File: src/rtl/comm_pkg.sv
`default_nettype none
// +----------------------------------------------------------------------+
// | Module      : comm_pkg                                               |
// | Description : Shared framing constants and types for the DA/AD link. |
// | Revision    : 1.0 - initial release                                  |
// +----------------------------------------------------------------------+
package comm_pkg;

  localparam int WORD_W         = 128;
  localparam int SAMPLE_W       = 6;
  localparam int BITS_PER_BEAT  = 2;
  localparam int BEATS_PER_WORD = WORD_W / BITS_PER_BEAT;
  localparam int BEAT_CNT_W     = $clog2(BEATS_PER_WORD);
  localparam int SYNC_W         = 16;

  // Framing defaults shared with the transmit block
  localparam logic [SYNC_W-1:0] DEF_SYNC_WORD = 16'hA5C3;
  localparam int                DEF_THRESH    = 32;

  // Legacy-compatible state encodings
  localparam logic [0:0] ST_HUNT = 1'b0;
  localparam logic [0:0] ST_DATA = 1'b1;

  typedef enum logic [0:0] {
    HUNT = ST_HUNT,
    DATA = ST_DATA
  } state_e;

  // Offset-binary slicer: a sample at or above the threshold is a one
  function automatic logic slice(input logic [SAMPLE_W-1:0] s, input int thresh);
    return (32'(s) >= 32'(thresh));
  endfunction

endpackage
`default_nettype wire

File: src/rtl/comm_recv_deser.sv
`default_nettype none
// +----------------------------------------------------------------------+
// | Module      : comm_recv_deser                                        |
// | Description : LSB-first 2-bit-per-beat deserialiser for 128-bit     |
// |               words; flags the beat that completes a word.           |
// | Revision    : 1.0 - initial release                                  |
// +----------------------------------------------------------------------+
module comm_recv_deser
  import comm_pkg::*;
(
  input  logic                     clk,
  input  logic                     rst,
  input  logic                     clear,
  input  logic                     beat_valid,
  input  logic [BITS_PER_BEAT-1:0] beat_bits,
  output logic                     word_done,
  output logic [WORD_W-1:0]        word
);

  logic [WORD_W-1:0]     shift;
  logic [BEAT_CNT_W-1:0] beat_cnt;

  // Shifting right places beat 0 at bits [1:0] once all 64 beats are in
  assign word      = {beat_bits, shift[WORD_W-1:BITS_PER_BEAT]};
  assign word_done = beat_valid && (beat_cnt == BEAT_CNT_W'(BEATS_PER_WORD - 1));

  // Shift register and beat counter; the counter wraps so the next word starts without a gap
  always_ff @(posedge clk) begin
    if (rst || clear) begin
      shift    <= '0;
      beat_cnt <= '0;
    end else if (beat_valid) begin
      shift    <= word;
      beat_cnt <= beat_cnt + 1'b1;
    end
  end

endmodule
`default_nettype wire

File: src/rtl/comm_recv.sv
`default_nettype none
// +----------------------------------------------------------------------+
// | Module      : comm_recv                                              |
// | Description : AD receive path: slicer, sync hunter, frame            |
// |               deserialiser and RX FIFO write side.                   |
// | Revision    : 1.0 - initial release                                  |
// +----------------------------------------------------------------------+
module comm_recv
  import comm_pkg::*;
#(
  parameter int                THRESH          = DEF_THRESH,
  parameter logic [SYNC_W-1:0] SYNC_WORD       = DEF_SYNC_WORD,
  parameter int                WORDS_PER_FRAME = 1,
  parameter int                TIMEOUT         = 1024
) (
  input  logic                CLK,
  input  logic                RST,
  input  logic                ad_valid,
  input  logic [SAMPLE_W-1:0] ad1,
  input  logic [SAMPLE_W-1:0] ad2,
  output logic                wr_en,
  output logic [WORD_W-1:0]   dout,
  input  logic                full,
  output logic                locked,
  output logic                overflow,
  output logic                timeout_err,
  output logic [15:0]         drop_cnt
);

  localparam int IDLE_W = $clog2(TIMEOUT + 1);

  state_e                   state;
  logic [SYNC_W-1:0]        sync_sr;
  logic [SYNC_W-1:0]        sync_next;
  logic [7:0]               word_cnt;
  logic [IDLE_W-1:0]        idle_cnt;
  logic [BITS_PER_BEAT-1:0] beat_bits;
  logic                     timeout_hit;
  logic                     data_beat;
  logic                     deser_clear;
  logic                     last_word;
  logic                     word_done;
  logic [WORD_W-1:0]        word;

  assign beat_bits   = {slice(ad2, THRESH), slice(ad1, THRESH)};
  assign sync_next   = {sync_sr[SYNC_W-BITS_PER_BEAT-1:0], beat_bits};
  // The timeout is checked before the beat, so a beat arriving on the timeout cycle is dropped
  assign timeout_hit = (state == DATA) && (idle_cnt == IDLE_W'(TIMEOUT));
  assign data_beat   = (state == DATA) && ad_valid && !timeout_hit;
  assign deser_clear = (state == HUNT) || timeout_hit;
  assign last_word   = (word_cnt == 8'(WORDS_PER_FRAME - 1));
  assign locked      = (state == DATA);

  comm_recv_deser u_deser (
    .clk        (CLK),
    .rst        (RST),
    .clear      (deser_clear),
    .beat_valid (data_beat),
    .beat_bits  (beat_bits),
    .word_done  (word_done),
    .word       (word)
  );

  // Framing FSM: hunt for the sync word, then count words and idle cycles
  always_ff @(posedge CLK) begin
    if (RST) begin
      state    <= HUNT;
      sync_sr  <= '0;
      word_cnt <= '0;
      idle_cnt <= '0;
    end else begin
      case (state)
        HUNT: begin
          word_cnt <= '0;
          idle_cnt <= '0;
          if (ad_valid) begin
            sync_sr <= sync_next;
            if (sync_next == SYNC_WORD) begin
              state <= DATA;
            end
          end
        end
        DATA: begin
          if (timeout_hit) begin
            state    <= HUNT;
            sync_sr  <= '0;
            idle_cnt <= '0;
            word_cnt <= '0;
          end else begin
            if (ad_valid) begin
              idle_cnt <= '0;
            end else begin
              idle_cnt <= idle_cnt + 1'b1;
            end
            if (word_done) begin
              if (last_word) begin
                state    <= HUNT;
                sync_sr  <= '0;
                word_cnt <= '0;
              end else begin
                word_cnt <= word_cnt + 1'b1;
              end
            end
          end
        end
        default: state <= HUNT;
      endcase
    end
  end

  // FIFO write side and status pulses, one cycle after the completing beat
  always_ff @(posedge CLK) begin
    if (RST) begin
      wr_en       <= 1'b0;
      dout        <= '0;
      overflow    <= 1'b0;
      timeout_err <= 1'b0;
      drop_cnt    <= '0;
    end else begin
      wr_en       <= word_done && !full;
      overflow    <= word_done && full;
      timeout_err <= timeout_hit;
      if (word_done && !full) begin
        dout <= word;
      end
      if (word_done && full && (drop_cnt != 16'hFFFF)) begin
        drop_cnt <= drop_cnt + 1'b1;
      end
    end
  end

endmodule
`default_nettype wire

File: config.mk
export PLATFORM = asap7
export DESIGN_NAME = comm_recv
export DESIGN_NICKNAME = d
export VERILOG_FILES = /design/src/rtl/comm_pkg.sv /design/src/rtl/comm_recv_deser.sv /design/src/rtl/comm_recv.sv
export SDC_FILE = /design/constraint.sdc
export NUM_CORES = 1
export LEC_CHECK = 0
export ABC_AREA = 1
export BUFFER_PORTS_ARGS = -buffer_cell BUFx2_ASAP7_75t_R
export CAP_MARGIN = 20
export CORE_UTILIZATION = 55
export CORNER = TC
export CTS_BUF_LIST = BUFx16f_ASAP7_75t_R
export DETAILED_ROUTE_END_ITERATION = 8
export PLACE_DENSITY = 0.74
export SYNTH_ARGS = -nofsm -noshare
export SYNTH_HDL_FRONTEND = slang
export SYNTH_SLANG_ARGS = --single-unit
File: constraint.sdc
# times in ps, capacitances in fF
create_clock -name CLK -period 780 [get_ports CLK]
set_clock_uncertainty 15 [all_clocks]
set_input_delay 156 -clock CLK [delete_from_list [all_inputs] [get_ports CLK]]
set_output_delay 156 -clock CLK [all_outputs]
set_load 5 [all_outputs]
# After elaboration in Yosys (flattened, before gate mapping)
# Index checks and enable logic that the tools add are counted.
# word_totals
regBits	315
# classes
n_addsub	4
order_cmp	2
n_eq_ne	7
muxes	18
n_bitwise	1
n_reduce_logical	13
# op_table
operator	count
$mux W14	4
$pmux W14 S2	1
$mux W8	3
$mux W11	2
$pmux W11 S2	1
$add A16 B1 Y16 const B	1
$eq A16 B16 Y1 const B	1
$ne A16 B16 Y1 const B	1
$pmux W8 S2	1
$ge A6 B6 Y1 const B	2
$add A11 B1 Y11 const B	1
$eq A11 B11 Y1 const B	1
$add A8 B1 Y8 const B	1
$logic_not A8 Y1	1
$logic_and A1 B1 Y1	7
$add A6 B1 Y6 const B	1
$eq A6 B6 Y1 const B	1
$ne A3 B1 Y1 const B	2
$mux W1	5
$reduce_and A3 Y1	1
$logic_not A1 Y1	2
$logic_or A1 B1 Y1	2
$ne A2 B2 Y1 const B	1
$pmux W1 S2	1
$not A1 Y1	1

# Longest topological paths before layout
# Gate-level depths: netlist of the first run.
# depth
depth_word	8
ltp_mapped	10
ltp_nobuf	9

# Hierarchy
# From an unflattened synthesis of the first run, not the netlist that was laid out.
# unflattened
hier_cells	1484
hier_area_um2	188.840
# modules_own_cells
module	instances	cells_each	area_per_inst_um2	seq_area_each_um2
comm_recv	1	900	112.499	52.780
comm_recv_deser	1	584	76.341	38.491

# Worst setup path after synthesis of the first run
# OpenSTA, ideal clock, no wires.
# synth_timing
path_kind	in2reg
startpoint	input port ad_valid
endpoint	register dout[127]
setup_time_ps	17.6
arrival_ps	376.6
t_required_ps	747.4
path_slack_ps	370.8
stages	9
path_buffers	2
path_cell_list	INVx1 -> NOR2x1 -> OAI21x1 -> NOR2x2 -> NAND2x2 -> BUFx3 -> BUFx3 -> AOI21x1 -> OA21x2
# synth_via
elab_chain_cells	4
# synth_lines
element	line_no	rtl
start: declaration	comm_recv.sv:18	input logic ad_valid,
$logic_and A1 B1 Y1 (2 in series)	comm_recv.sv:49	assign data_beat = (state == DATA) && ad_valid && !timeout_hit;
$logic_and A1 B1 Y1	comm_recv_deser.sv:25	assign word_done = beat_valid && (beat_cnt == BEAT_CNT_W'(BEATS_PER_WORD - 1));
$logic_and A1 B1 Y1	comm_recv.sv:123	if (word_done && !full) begin
end signal: assignment	comm_recv.sv:124	dout <= word;
end: declaration	comm_recv.sv:22	output logic [WORD_W-1:0] dout,
# Every way passes these cells.
# A chain may end at the register's enable or synchronous reset.

# Worst setup path after layout of the first run
# layout_timing
startpoint	input port ad_valid
endpoint	register state, in the netlist locked
# layout_via
elab_chain_cells	6
# layout_lines
element	line_no	rtl
$logic_and A1 B1 Y1 (2 in series)	comm_recv.sv:49	
$logic_and A1 B1 Y1	comm_recv_deser.sv:25	
$mux W1	comm_recv.sv:95	if (word_done) begin
$mux W1	comm_recv.sv:84	if (timeout_hit) begin
$pmux W1 S2 *	comm_recv.sv:72	case (state)
end signal: assignment	comm_recv.sv:79	state <= DATA;
end signal: assignment	comm_recv.sv:85	state <= HUNT;
end signal: assignment	comm_recv.sv:97	state <= HUNT;
end: declaration	comm_recv.sv:32	state_e state;
# Every way passes the cells marked *; elsewhere a longest branch is shown, timed or not.

==> run summary, run 1 <==
For the number of pins exceeding their max-slew limit in the final report, the log shows 0. The share of synthesized flip-flops with an asynchronous set or reset is 0, and the leakage power of the design is 202 nW. Start-to-end type of the worst setup path: input port to flop.

For the H-tree level count, the log shows 1. The design draws 0.828 mW. The die covers 437 sq um. The first global-routing pass estimated 5.28 mm of wire. The logs give 0.0876 for the overall routing resource usage and 0 for the number of setup violations in the final report. The fraction of post-synthesis cell area in the top cell type by area works out to 0.464. The run gives 0.183 as the M3 track demand over resource.

Most congested layer reported by global routing: M2. Buffers inserted to repair hold after CTS numbered 0. The largest family of logic cells by synthesized area is compound AO/OA/AOI/OAI gates. Counting flops and latches in the post-synthesis netlist gives 313. In this run, distinct cell masters in the synthesized netlist total 28.

The worst hold path class was flop to flop. The logs give 1465 for the net count after synthesis and 206 sq um for the total cell area at the placement stage. From synthesis to final layout, the design area changed by 8.47%. The logs give 0.524 for the placer's final routability congestion estimate and 0.464 for the share of the yosys chip area belonging to registers. The global routing usage on M4 was 0.0200; the internal power component was 0.651 mW. For the pin with the worst max-slew slack, the measured transition is 285 ps. The floorplan die height was 20.9 microns. For the overflow left after global routing, the log shows 0. In the routed design, unresolved DRC markers number 0. Count of instances resized after the clock tree is built: 0. The logs give 1840 MHz for the highest attainable clock frequency and 0 for the number of diodes added for antenna fixing. For the data required time of the critical path, the log shows 816 ps. Setup repair after global routing left no endpoint under its margin. The count of nets left with antenna violations once routing finished came out at 0. The launching element type of the critical path was an input port.

Total of warnings raised by yosys: 1. The highest fanout seen on the critical path works out to 49. In this run, the number of DRC markers left after iteration 0 of detailed routing was 306. Master cell of the clock root buffer: BUFx16f. The run gives 18 as the number of buffers created by CTS. The tools report the sum of M3 wire segment lengths after detailed routing as 1.55 mm. The mean post-synth cell area was 0.136 sq um; the synthesized-area fraction occupied by ao, oa, aoi and oai cells was 0.285. The ratio of final minimum period to clock period is 0.696. Number of max-capacitance violations reported: 0. After detailed routing, the average wire length per cell comes to 1.88 microns. The simple-gate share of the synthesized area was 0.142. The adder and majority gate portion of the synthesized area is 0, and the M2 global-route usage is 0.206.

Synthesis produced 1449 cells. After routing the design area is 213 sq um. The hold violation total from the final report came out at 0.

Summed over all nets, the half-perimeter wirelength after detailed placement is 2.01 mm. For the part of the power in the clock network, the log shows 0.410. The first TritonRoute pass finished after 3 iterations. Fraction of synthesized cell area in xor and xnor cells: 0.00816.

The reported net switching power was 0.177 mW; the count of buffers from port buffering was 153. The worst path in the final design needs a cycle of 543 ps, including I/O delays and setup. The cell area that synthesis handed to floorplanning was 197 sq um. After the last flow step, the layout net total stands at 1556. For the share of total power in combinational logic, the log shows 0.015.

The cell type contributing the most total cell area after synthesis is DFFHQNx1. For the final routed database, the setup TNS stands at 0 ps. The dominant cell by count in the synthesized netlist was DFFHQNx1.

For this block, wires on M2 add up to 1.28 mm. Entering global routing, the biggest net connects 132 pins. The flip-flop cell with the highest count after synthesis was DFFHQNx1. Yosys attributes the largest share of cell area to DFFHQNx1 46%, AOI211x1 11%, OA21x2 8.9%. The longest clock path from root to sink contains 3 buffers. 164 I/O pins were placed.

TritonCTS built the clock tree. The headroom to the max-slew limit came out at 0.110. The run finished with clean final reports.

After detailed routing, the M4 layer carries 254 microns of wire. The final routed wirelength across all metal layers is 3.17 mm. The floorplan has 69 rows. The worst-case IR drop observed on VDD is 2120 uV. Counting instances in the post-synthesis netlist gives the leading cell types as 313 x DFFHQNx1, 277 x INVx1, 172 x OA21x2. The routed layout has 11.8k vias.

The switching portion of total power was 0.213. The clock-pin slew on the worst setup and hold paths is 17 ps, and the via count normalized by instance count is 6.99. The run gives 578 ps as the worst endpoint data arrival time.

The die width was 20.9 microns; the core area was 351 sq um. The share of final-layout standard cells stronger than drive strength 1 came out at 0.258. The CTS sink count was 313; the power density over the cells was 3880 mW/mm^2. Once the clock tree was built, the setup fixing pass inserted 0 buffers.

The tools report the sequential group share of total power as 0.575. The logs give 11.4k for the number of global-route vias before repair and 73 ps for the clock latency at the later pin of the worst-skew pair. STA classifies the critical path endpoint as a flop. The starting density of the core came out at 0.560.
==> layout make-up <==
cell class	instances	area, sq um
inverters	277	12.1
multi-input cells	761	85.5
flip-flops and latches	313	91.3
clock inverters	12	0.977
fillers	1832	138
repair buffers	169	13.3
well taps	138	4.02
clock buffers	19	6.09
==> registers in the layout (all words and copies together), names as in the netlist <==
register / cells
wr_en: 1
timeout_err: 1
locked: 1
idle_cnt: 11
sync_sr: 14
dout: 128
u_deser.beat_cnt: 6
word_cnt: 8
overflow: 1
drop_cnt: 16
u_deser.shift: 126
==> cell usage in the layout, fill, tap and decap left out, types with 40 or more instances in the layout <==
cell type and count:
DFFHQNx1 313, INVx1 280, OA21x2 172, BUFx2 152, AOI211x1 129, NOR2x1 127
AOI21x1 70, AND3x1 62, NAND2x1 60, AO21x1 40
==> cell families (layout without fill, tap and decap cells) <==
| kind of cell | after synthesis | count (layout) |
|---|---|---|
| AO/OA/AOI/OAI | 447 | 447 |
| XOR/XNOR | 10 | 10 |
| buffers and inverters | 375 | 477 |
| flip-flops | 313 | 313 |
| AND/OR/NAND/NOR | 304 | 304 |
==> routing by layer <==
layer / part of all wire / vias to the layer above
M1: - / 4859
M2: 0.40 / 6408
M3: 0.49 / 433
M4: 0.080 / 113
M5: 0.027 / 0
M6: 0 / 0
M7: 0 / -
==> final timing paths <==
check	slack, ps	start	endpoint	depth (start not counted)
setup / recovery	237	ad_valid	locked	9
hold / removal	36	u_deser.shift[20]	u_deser.shift[18]	1
setup reg to reg	309	idle_cnt[9]	word_cnt[6]	9
hold reg to reg	36	u_deser.shift[20]	u_deser.shift[18]	1
==> power groups by stage <==
| stage | clock, mW | combinational, mW | sequential, mW |
|---|---|---|---|
| floorplan | 0 | 0.0113 | 0.493 |
| global placement | 0 | 0.0121 | 0.493 |
| detailed placement | 0 | 0.0122 | 0.493 |
| CTS | 0.343 | 0.0122 | 0.478 |
| global route | 0.357 | 0.0128 | 0.475 |
| finish | 0.340 | 0.0121 | 0.476 |
==> worst max-delay path, cell delays in order <==
cell	delay, ps
BUFx2	17
INVx1	57
NOR2x1	36
OAI21x1	23
NOR2x2	19
BUFx3	59
AOI21x1	98
NAND2x1	73
NAND2x1	33
==> metrics by stage <==
step                cells  setup slack, ps  hold WS, ps   util
global route         1689              215         38.1  0.608
CTS                  1687              239         36.6  0.606
detailed placement   1656              169         41.2  0.586
floorplan            1449              371         39.4      -
finish               1689              237         36.1  0.608
global placement     1656              169         41.3  0.586
No activity file was read; power rests on OpenSTA's default activity.
==> run 2: changes to the inputs <==
--- a/config.mk
+++ b/config.mk
@@ -5,7 +5,7 @@
 export SDC_FILE = /design/constraint.sdc
 export NUM_CORES = 1
 export LEC_CHECK = 0
-export ABC_AREA = 1
+export ABC_AREA = 0
 export BUFFER_PORTS_ARGS = -buffer_cell BUFx2_ASAP7_75t_R
 export CAP_MARGIN = 20
 export CORE_UTILIZATION = 55
==> constraint.sdc (replaced) <==
# times in ps, capacitances in fF
create_clock -name CLK -period 540 [get_ports CLK]
set_clock_uncertainty 15 [all_clocks]
set_input_delay 108 -clock CLK [delete_from_list [all_inputs] [get_ports CLK]]
set_output_delay 108 -clock CLK [all_outputs]
set_load 5 [all_outputs]
==> run summary, run 2 <==
The fraction of post-synthesis cell area in the top cell type by area came out at 0.481. For the core area, the log shows 340 sq um. The kind of end point of the critical path was a flop. Dividing the detail-routed wire length by the instance count gives 1.79 microns. The register with the most flip-flops in the layout has 128 of them. The library cell used most frequently in the layout, excluding fill and tap cells, is DFFHQNx1.

Data arrives at the worst endpoint at 576 ps. In the final design database the tool counted 1527 nets. dout holds more flip-flops than any other register. Highest fanout seen on the critical path: 138. The share of the yosys chip area belonging to registers was 0.481; the floorplan die height was 20.6 microns. The final reports fail on max-slew violations. Worst hold path class: flop to flop.

The top cell types in the final layout, fill and taps aside, are 313 x DFFHQNx1, 289 x INVx1, 262 x NAND2x1. H-tree level count: 1. Clock latency on the worst-skew pair, taken at its later pin, is 71 ps. After clock tree synthesis, the clock-pin slew on the worst setup and hold paths is 17 ps.

The share of synthesized flip-flops with an asynchronous set or reset came out at 0. The cell type contributing the most total cell area after synthesis was DFFHQNx1. TritonCTS built the clock tree.

Setup repair after global routing left no endpoint under its margin. The total overflow left after global routing is 0. Each instance of the synthesized netlist takes up on average 0.133 sq um. The hold violation total from the final report is 0, and the count of antenna-violating nets left after detailed routing is 0. Once placement finished, the instance area stood at 196 sq um. The number of fill cells in the layout was 1802.

In this run the static leakage power is 208 nW. The starting density of the core came out at 0.558. The flip-flop cell with the highest count after synthesis was DFFHQNx1.

OpenSTA, run right after detailed placement, puts the worst setup slack at 117 ps. The final critical-path required period was 534 ps. The clock passes through at most 3 buffers.

The number of buffers created by CTS is 18. Setup violations remaining at the end of the flow were counted as 0. The post-layout utilization of the core was 0.599. After detailed routing, the total wire length is 2.98 mm. From left edge to right edge, the die measures 20.6 microns.

The tool flagged a number of max-cap violations equal to 0. The simple-gate share of the synthesized area is 0.194. Using the TritonRoute via totals, the vias-per-cell ratio works out to 6.99.

Buffers inserted to repair hold after CTS numbered 0. The first-pass detailed-route iteration total was 4. The run finished, with violations left. Ranked by total cell area, the synthesized netlist is headed by DFFHQNx1 48%, OA211x2 16%, NAND2x1 12%.

Register bit count reported by yosys: 313. Once the clock tree was built, the setup fixing pass inserted 0 buffers. Summed over all failing endpoints, the final setup total negative slack is 0 ps.

Counting distinct cell types in the post-synthesis netlist gives 36. The fraction of synthesized cell area in xor and xnor cells was 0.00760; the final standard cell area without fillers was 204 sq um. Walking the worst path, the cells encountered are AND4x1 -> AND5x2 -> NOR3x1 -> BUFx6f -> OA211x2.

The adder and majority gate portion of the synthesized area is 0. The die area was 423 sq um. The slowest stage of the critical path belongs to the cell OA211x2. Overall routing resource usage: 0.0826. The area of the mapped netlist is 190 sq um.

The CTS sink count was 313; the synthesized-area fraction occupied by ao, oa, aoi and oai cells was 0.195. The first global-routing pass estimated 4.94 mm of wire. The repair_antennas step left the layout with diodes totalling 0. The worst setup path is launched from a flop.

Routability-driven placement finished with a final weighted congestion of 0.539. The largest registers in the layout are dout x128, u_deser.shift x126, drop_cnt x16. By area, the combinational part of the netlist is dominated by compound AO/OA/AOI/OAI gates. For the pin with the worst max-slew slack, the measured transition is 437 ps. The run gives 11.6k as the total via count in the routed design. Synthesis produced a netlist with a net count of 1441. The worst setup path is of the flop to flop kind.

Pin placement for this block handled 164 I/O pins. CTS placed an instance of BUFx16f at the clock tree root. The largest single stage delay on the critical path is 134 ps. The total of warnings raised by yosys was 1.

The cell row count came out at 68. In the synthesized netlist, the cells that appear most often are 313 x DFFHQNx1, 288 x INVx1, 262 x NAND2x1. Data on the critical path is required at its endpoint by 583 ps. In the post-route analysis, the smallest setup slack over all paths is 6.43 ps. The run gives 1425 as the gate count of the mapped netlist.

Across the whole layout, storage elements account for 91.3 sq um. The area growth from synthesis to layout is 7.36%. After the first detailed-routing iteration, the DRC count stood at 497. The share of final-layout standard cells stronger than drive strength 1 is 0.344, and the power density over the cells is 5910 mW/mm^2. The number of global-route vias before repair is 10.8k, and the count of instances resized after the clock tree is built is 0. Number of pins exceeding their max-slew limit in the final report: 86. The sum of net half-perimeters after detailed placement is 1.87 mm. The multi-input combinational cells in the finished layout cover a total of 75.2 sq um.

Ratio of final minimum period to clock period: 0.988. The number of remaining DRC errors was 0; the count of buffers from port buffering was 153. The dominant cell by count in the synthesized netlist was DFFHQNx1.

The run gives 139 as the largest net degree at the start of global routing. The headroom to the max-slew limit came out at -0.366. The run gives 1870 MHz as the highest attainable clock frequency.

VDD sags by at most 2650 uV.
-- run 2: cells by family after synthesis --
family,Yosys count
AO/OA/AOI/OAI,310
XOR/XNOR,9
buffers and inverters,392
flip-flops,313
AND/OR/NAND/NOR,401
-- run 2: power by group --
group | total, mW | switching [mW] | internal (mW)
registers | 0.689 | 0.000659 | 0.688
logic | 0.0115 | 0.00826 | 0.00308
clock network | 0.505 | 0.242 | 0.264
total | 1.21 | 0.250 | 0.955
-- run 2: per-layer routing --
| metal | share of wire | routed length (microns) | GRT usage | vias to the layer above |
|---|---|---|---|---|
| M1 | - | - | - | 4795 |
| M3 | 0.47 | 1390 | 0.163 | 481 |
| M4 | 0.074 | 219 | 0.0209 | 111 |
| M6 | 0 | 0 | 0 | 0 |
| M7 | 0 | 0 | 0 | - |
| M5 | 0.028 | 83 | 0.0169 | 0 |
| M2 | 0.43 | 1280 | 0.202 | 6210 |
-- run 2: critical path, delay by kind of cell (launching register included) --
kind / cells / cell delay [ps]
compound gates: 1 / 134
buf+inv: 1 / 35
flops: 1 / 70
simple gates: 3 / 132
-- run 2: area by class of cell --
type | instances | area share
Inverter | 288 | 0.0619
Tap cell | 136 | 0.0195
Timing Repair Buffer | 170 | 0.0652
Clock inverter | 12 | 0.00522
Multi-Input combinational cell | 720 | 0.369
Clock buffer | 20 | 0.0315
Sequential cell | 313 | 0.448
-- run 2: worst paths after layout --
path              depth (start not counted)  slack [ps]           endpoint   startpoint
setup / recovery                          5           6  u_deser.shift[45]  idle_cnt[7]
hold / removal                            1          46        drop_cnt[2]  drop_cnt[2]
setup reg to reg                          5           6  u_deser.shift[45]  idle_cnt[7]
hold reg to reg                           1          46        drop_cnt[2]  drop_cnt[2]
-- run 2: through the flow --
stage	std cells	total power, mW	hold slack, ps
2_1_floorplan	1425	0.722	42.4
3_3_place_gp	1627	0.724	45.8
3_5_place_dp	1627	0.724	45.5
4_1_cts	1659	1.21	45.5
5_1_grt	1659	1.23	48.1
6_report	1659	1.21	45.7
==> run 3: changes to the inputs <==
--- a/config.mk
+++ b/config.mk
@@ -10,9 +10,10 @@
 export CAP_MARGIN = 20
 export CORE_UTILIZATION = 55
 export CORNER = TC
-export CTS_BUF_LIST = BUFx16f_ASAP7_75t_R
+export CTS_BUF_LIST = BUFx4_ASAP7_75t_R
 export DETAILED_ROUTE_END_ITERATION = 8
 export PLACE_DENSITY = 0.74
+export SETUP_SLACK_MARGIN = 10.0
 export SYNTH_ARGS = -nofsm -noshare
 export SYNTH_HDL_FRONTEND = slang
 export SYNTH_SLANG_ARGS = --single-unit
==> run summary, run 3 (synthesized netlist as in run 2, its figures left out) <==
For the pin with the worst max-slew slack, the measured transition is 348 ps. In this run, post-CTS hold repair placed 0 buffers. The master cell of the clock root buffer was BUFx4. The area taken by flip-flops and latches was 91.3 sq um; the starting density of the core was 0.558. Leaving out fill and tap cells, the most frequent cells in the layout are 313 x DFFHQNx1, 287 x INVx1, 262 x NAND2x1. TritonCTS built the clock tree. The number of nets in the layout is 1562. Row generation in the floorplan step produced 68 rows.

The logs give 53 for the number of buffers created by CTS and 1.87 mm for the sum of net half-perimeters after detailed placement. The tools report the count of antenna-violating nets left after detailed routing as 0. For the iteration-0 DRC count of the detailed router, the log shows 440. Most common library cell in the layout ignoring fill and taps: DFFHQNx1. The register with the most flip-flops in the layout has 128 of them. The run gives 0.0850 as the overall routing resource usage. Largest register by flop count: dout. The global routing stage identified its most utilized layer as M2. The H-tree generated during clock tree synthesis spans 2 levels. The launching element type of the critical path was a flop. The logs give 11.1k for the number of global-route vias before repair and 2030 MHz for the highest attainable clock frequency. The headroom to the max-slew limit is -0.0873, and the setup fix buffers added after clock tree synthesis is 0. The worst hold path stage count works out to 2. The tools report the number of max-capacitance violations reported as 0. Delay of the slowest cell on the worst path: 117 ps. The highest fanout seen on the critical path was 138; the worst endpoint data arrival time was 563 ps. The signal on the critical path passes through AND4x1 -> AND5x2 -> NOR3x1 -> BUFx6f -> OA211x2.

The final reports fail on max-slew violations. The M2 global-route usage is 0.202, and the count of buffers from port buffering is 153. Dividing total power by cell area gives a power density of 5700 mW/mm^2.

For the final routed database, the setup TNS stands at 0 ps. The startpoint identified for the worst register-to-register timing path is idle_cnt[7]. The startpoint of the most critical hold path is ad1[5]. The tools report the number of fill cells in the layout as 1819.

The buffer levels on the longest clock path was 3; the final critical-path required period was 492 ps. The post-detailed-route wirelength per cell works out to 1.78 microns. The die is 20.6 microns tall. During I/O placement, the number of pins put on the boundary was 164. The count of instances resized after the clock tree is built came out at 0.

The largest registers in the layout are dout x128, u_deser.shift x126, drop_cnt x16. First-pass GRT wire length: 5.03 mm. Clock latency on the worst-skew pair, taken at its later pin, is 97 ps. The clock-pin slew on the worst setup and hold paths is 17 ps, and the via count normalized by instance count is 6.97. In the final layout, the multi-input gates occupy 75.2 sq um. Endpoint of the most critical setup path: u_deser.shift[43]. The routed length on M4 is 243 microns, and the CTS sink count is 313. Worst hold path class: input port to flop. In the detailed route, the total length drawn on M3 is 1.39 mm.

The tools report the kind of end point of the critical path as a flop. For the post-layout utilization of the core, the log shows 0.599. The M2 wire length is 1.28 mm. For the worst flop-to-flop path, the logic depth is 5.

Data on the critical path is required at its endpoint by 611 ps. Global routing usage on M4: 0.0258. The run gives 0 as the hold violation total from the final report.

Measured along the x axis, the die boundary spans 20.6 microns. The congestion estimate from routability-driven global placement came to 0.539. Entering global routing, the biggest net connects 139 pins. The leakage power of the design is 205 nW. The total via count in the routed design was 11.9k. Setup repair after global routing left no endpoint under its margin.

For this run, the detailed router's first-pass iteration total came to 4. The final routed wirelength across all metal layers was 3.03 mm. Setup slack on the worst reg-to-reg path comes out at 48 ps. The share of final-layout standard cells stronger than drive strength 1 was 0.363. VDD sags by at most 1640 uV. Setup violations remaining at the end of the flow were counted as 0. The number of diodes added for antenna fixing is 0. Global routing finished with a remaining overflow of 0.

On the final layout, the worst hold slack is 35.0 ps. In this run the critical register-to-register path is captured at u_deser.shift[43]. The ratio of final minimum period to clock period was 0.911. For the die area, the log shows 423 sq um.

The M3 track demand over resource came out at 0.163. In this run the standard cell core region covers 340 sq um. In the routed design, unresolved DRC markers number 0.

The critical path is of the flop to flop type. Number of pins exceeding their max-slew limit in the final report: 53. The timing startpoint of the critical path was idle_cnt[7]. The growth of design area from synthesis to finish was 7.35%. For this design, the slowest cell found on the critical path is OA211x2.

The flow ran to the end, but the final reports show violations.
[run 3: critical path, delay by kind of cell, from the launching register on]
| family | cells | cell delay (ps) |
|---|---|---|
| buf+inv | 1 | 42 |
| simple gates | 3 | 133 |
| flops | 1 | 69 |
| compound gates | 1 | 117 |
[run 3: metrics by stage]
stage	total power, mW	setup slack (ps)	instance area (sq um)	std cells
finish	1.16	48.0	204	1701
global placement	0.724	118	196	1627
floorplan	0.722	182	190	1425
global route	1.19	99.8	204	1701
CTS	1.17	120	204	1701
detailed placement	0.724	117	196	1627
[run 3: per-layer routing]
layer / vias to the layer above / part of all wire
M1: 4872 / -
M2: 6270 / 0.42
M3: 568 / 0.46
M4: 151 / 0.080
M5: 0 / 0.038
M6: 0 / 0
M7: - / 0
[run 3: how the worst min path moves through the flow]
stage                              to  slack [ps]
after floorplan           drop_cnt[2]          42
after global placement    drop_cnt[2]          46
after detailed placement  drop_cnt[2]          45
final                       dout[126]          35
after CTS                   dout[126]          30
after global routing        dout[126]          27
[run 3: area by class of cell]
class	count	area share
flip-flops and latches	313	0.448
multi-input cells	720	0.369
repair buffers	170	0.0652
inverters	288	0.0620
clock buffers	71	0.0356
well taps	136	0.0195
clock inverters	3	0.00100
[run 3: where the power goes]
part           internal (mW)  switching [mW]
registers              0.687        0.000659
clock network          0.234           0.227
logic                0.00308         0.00822
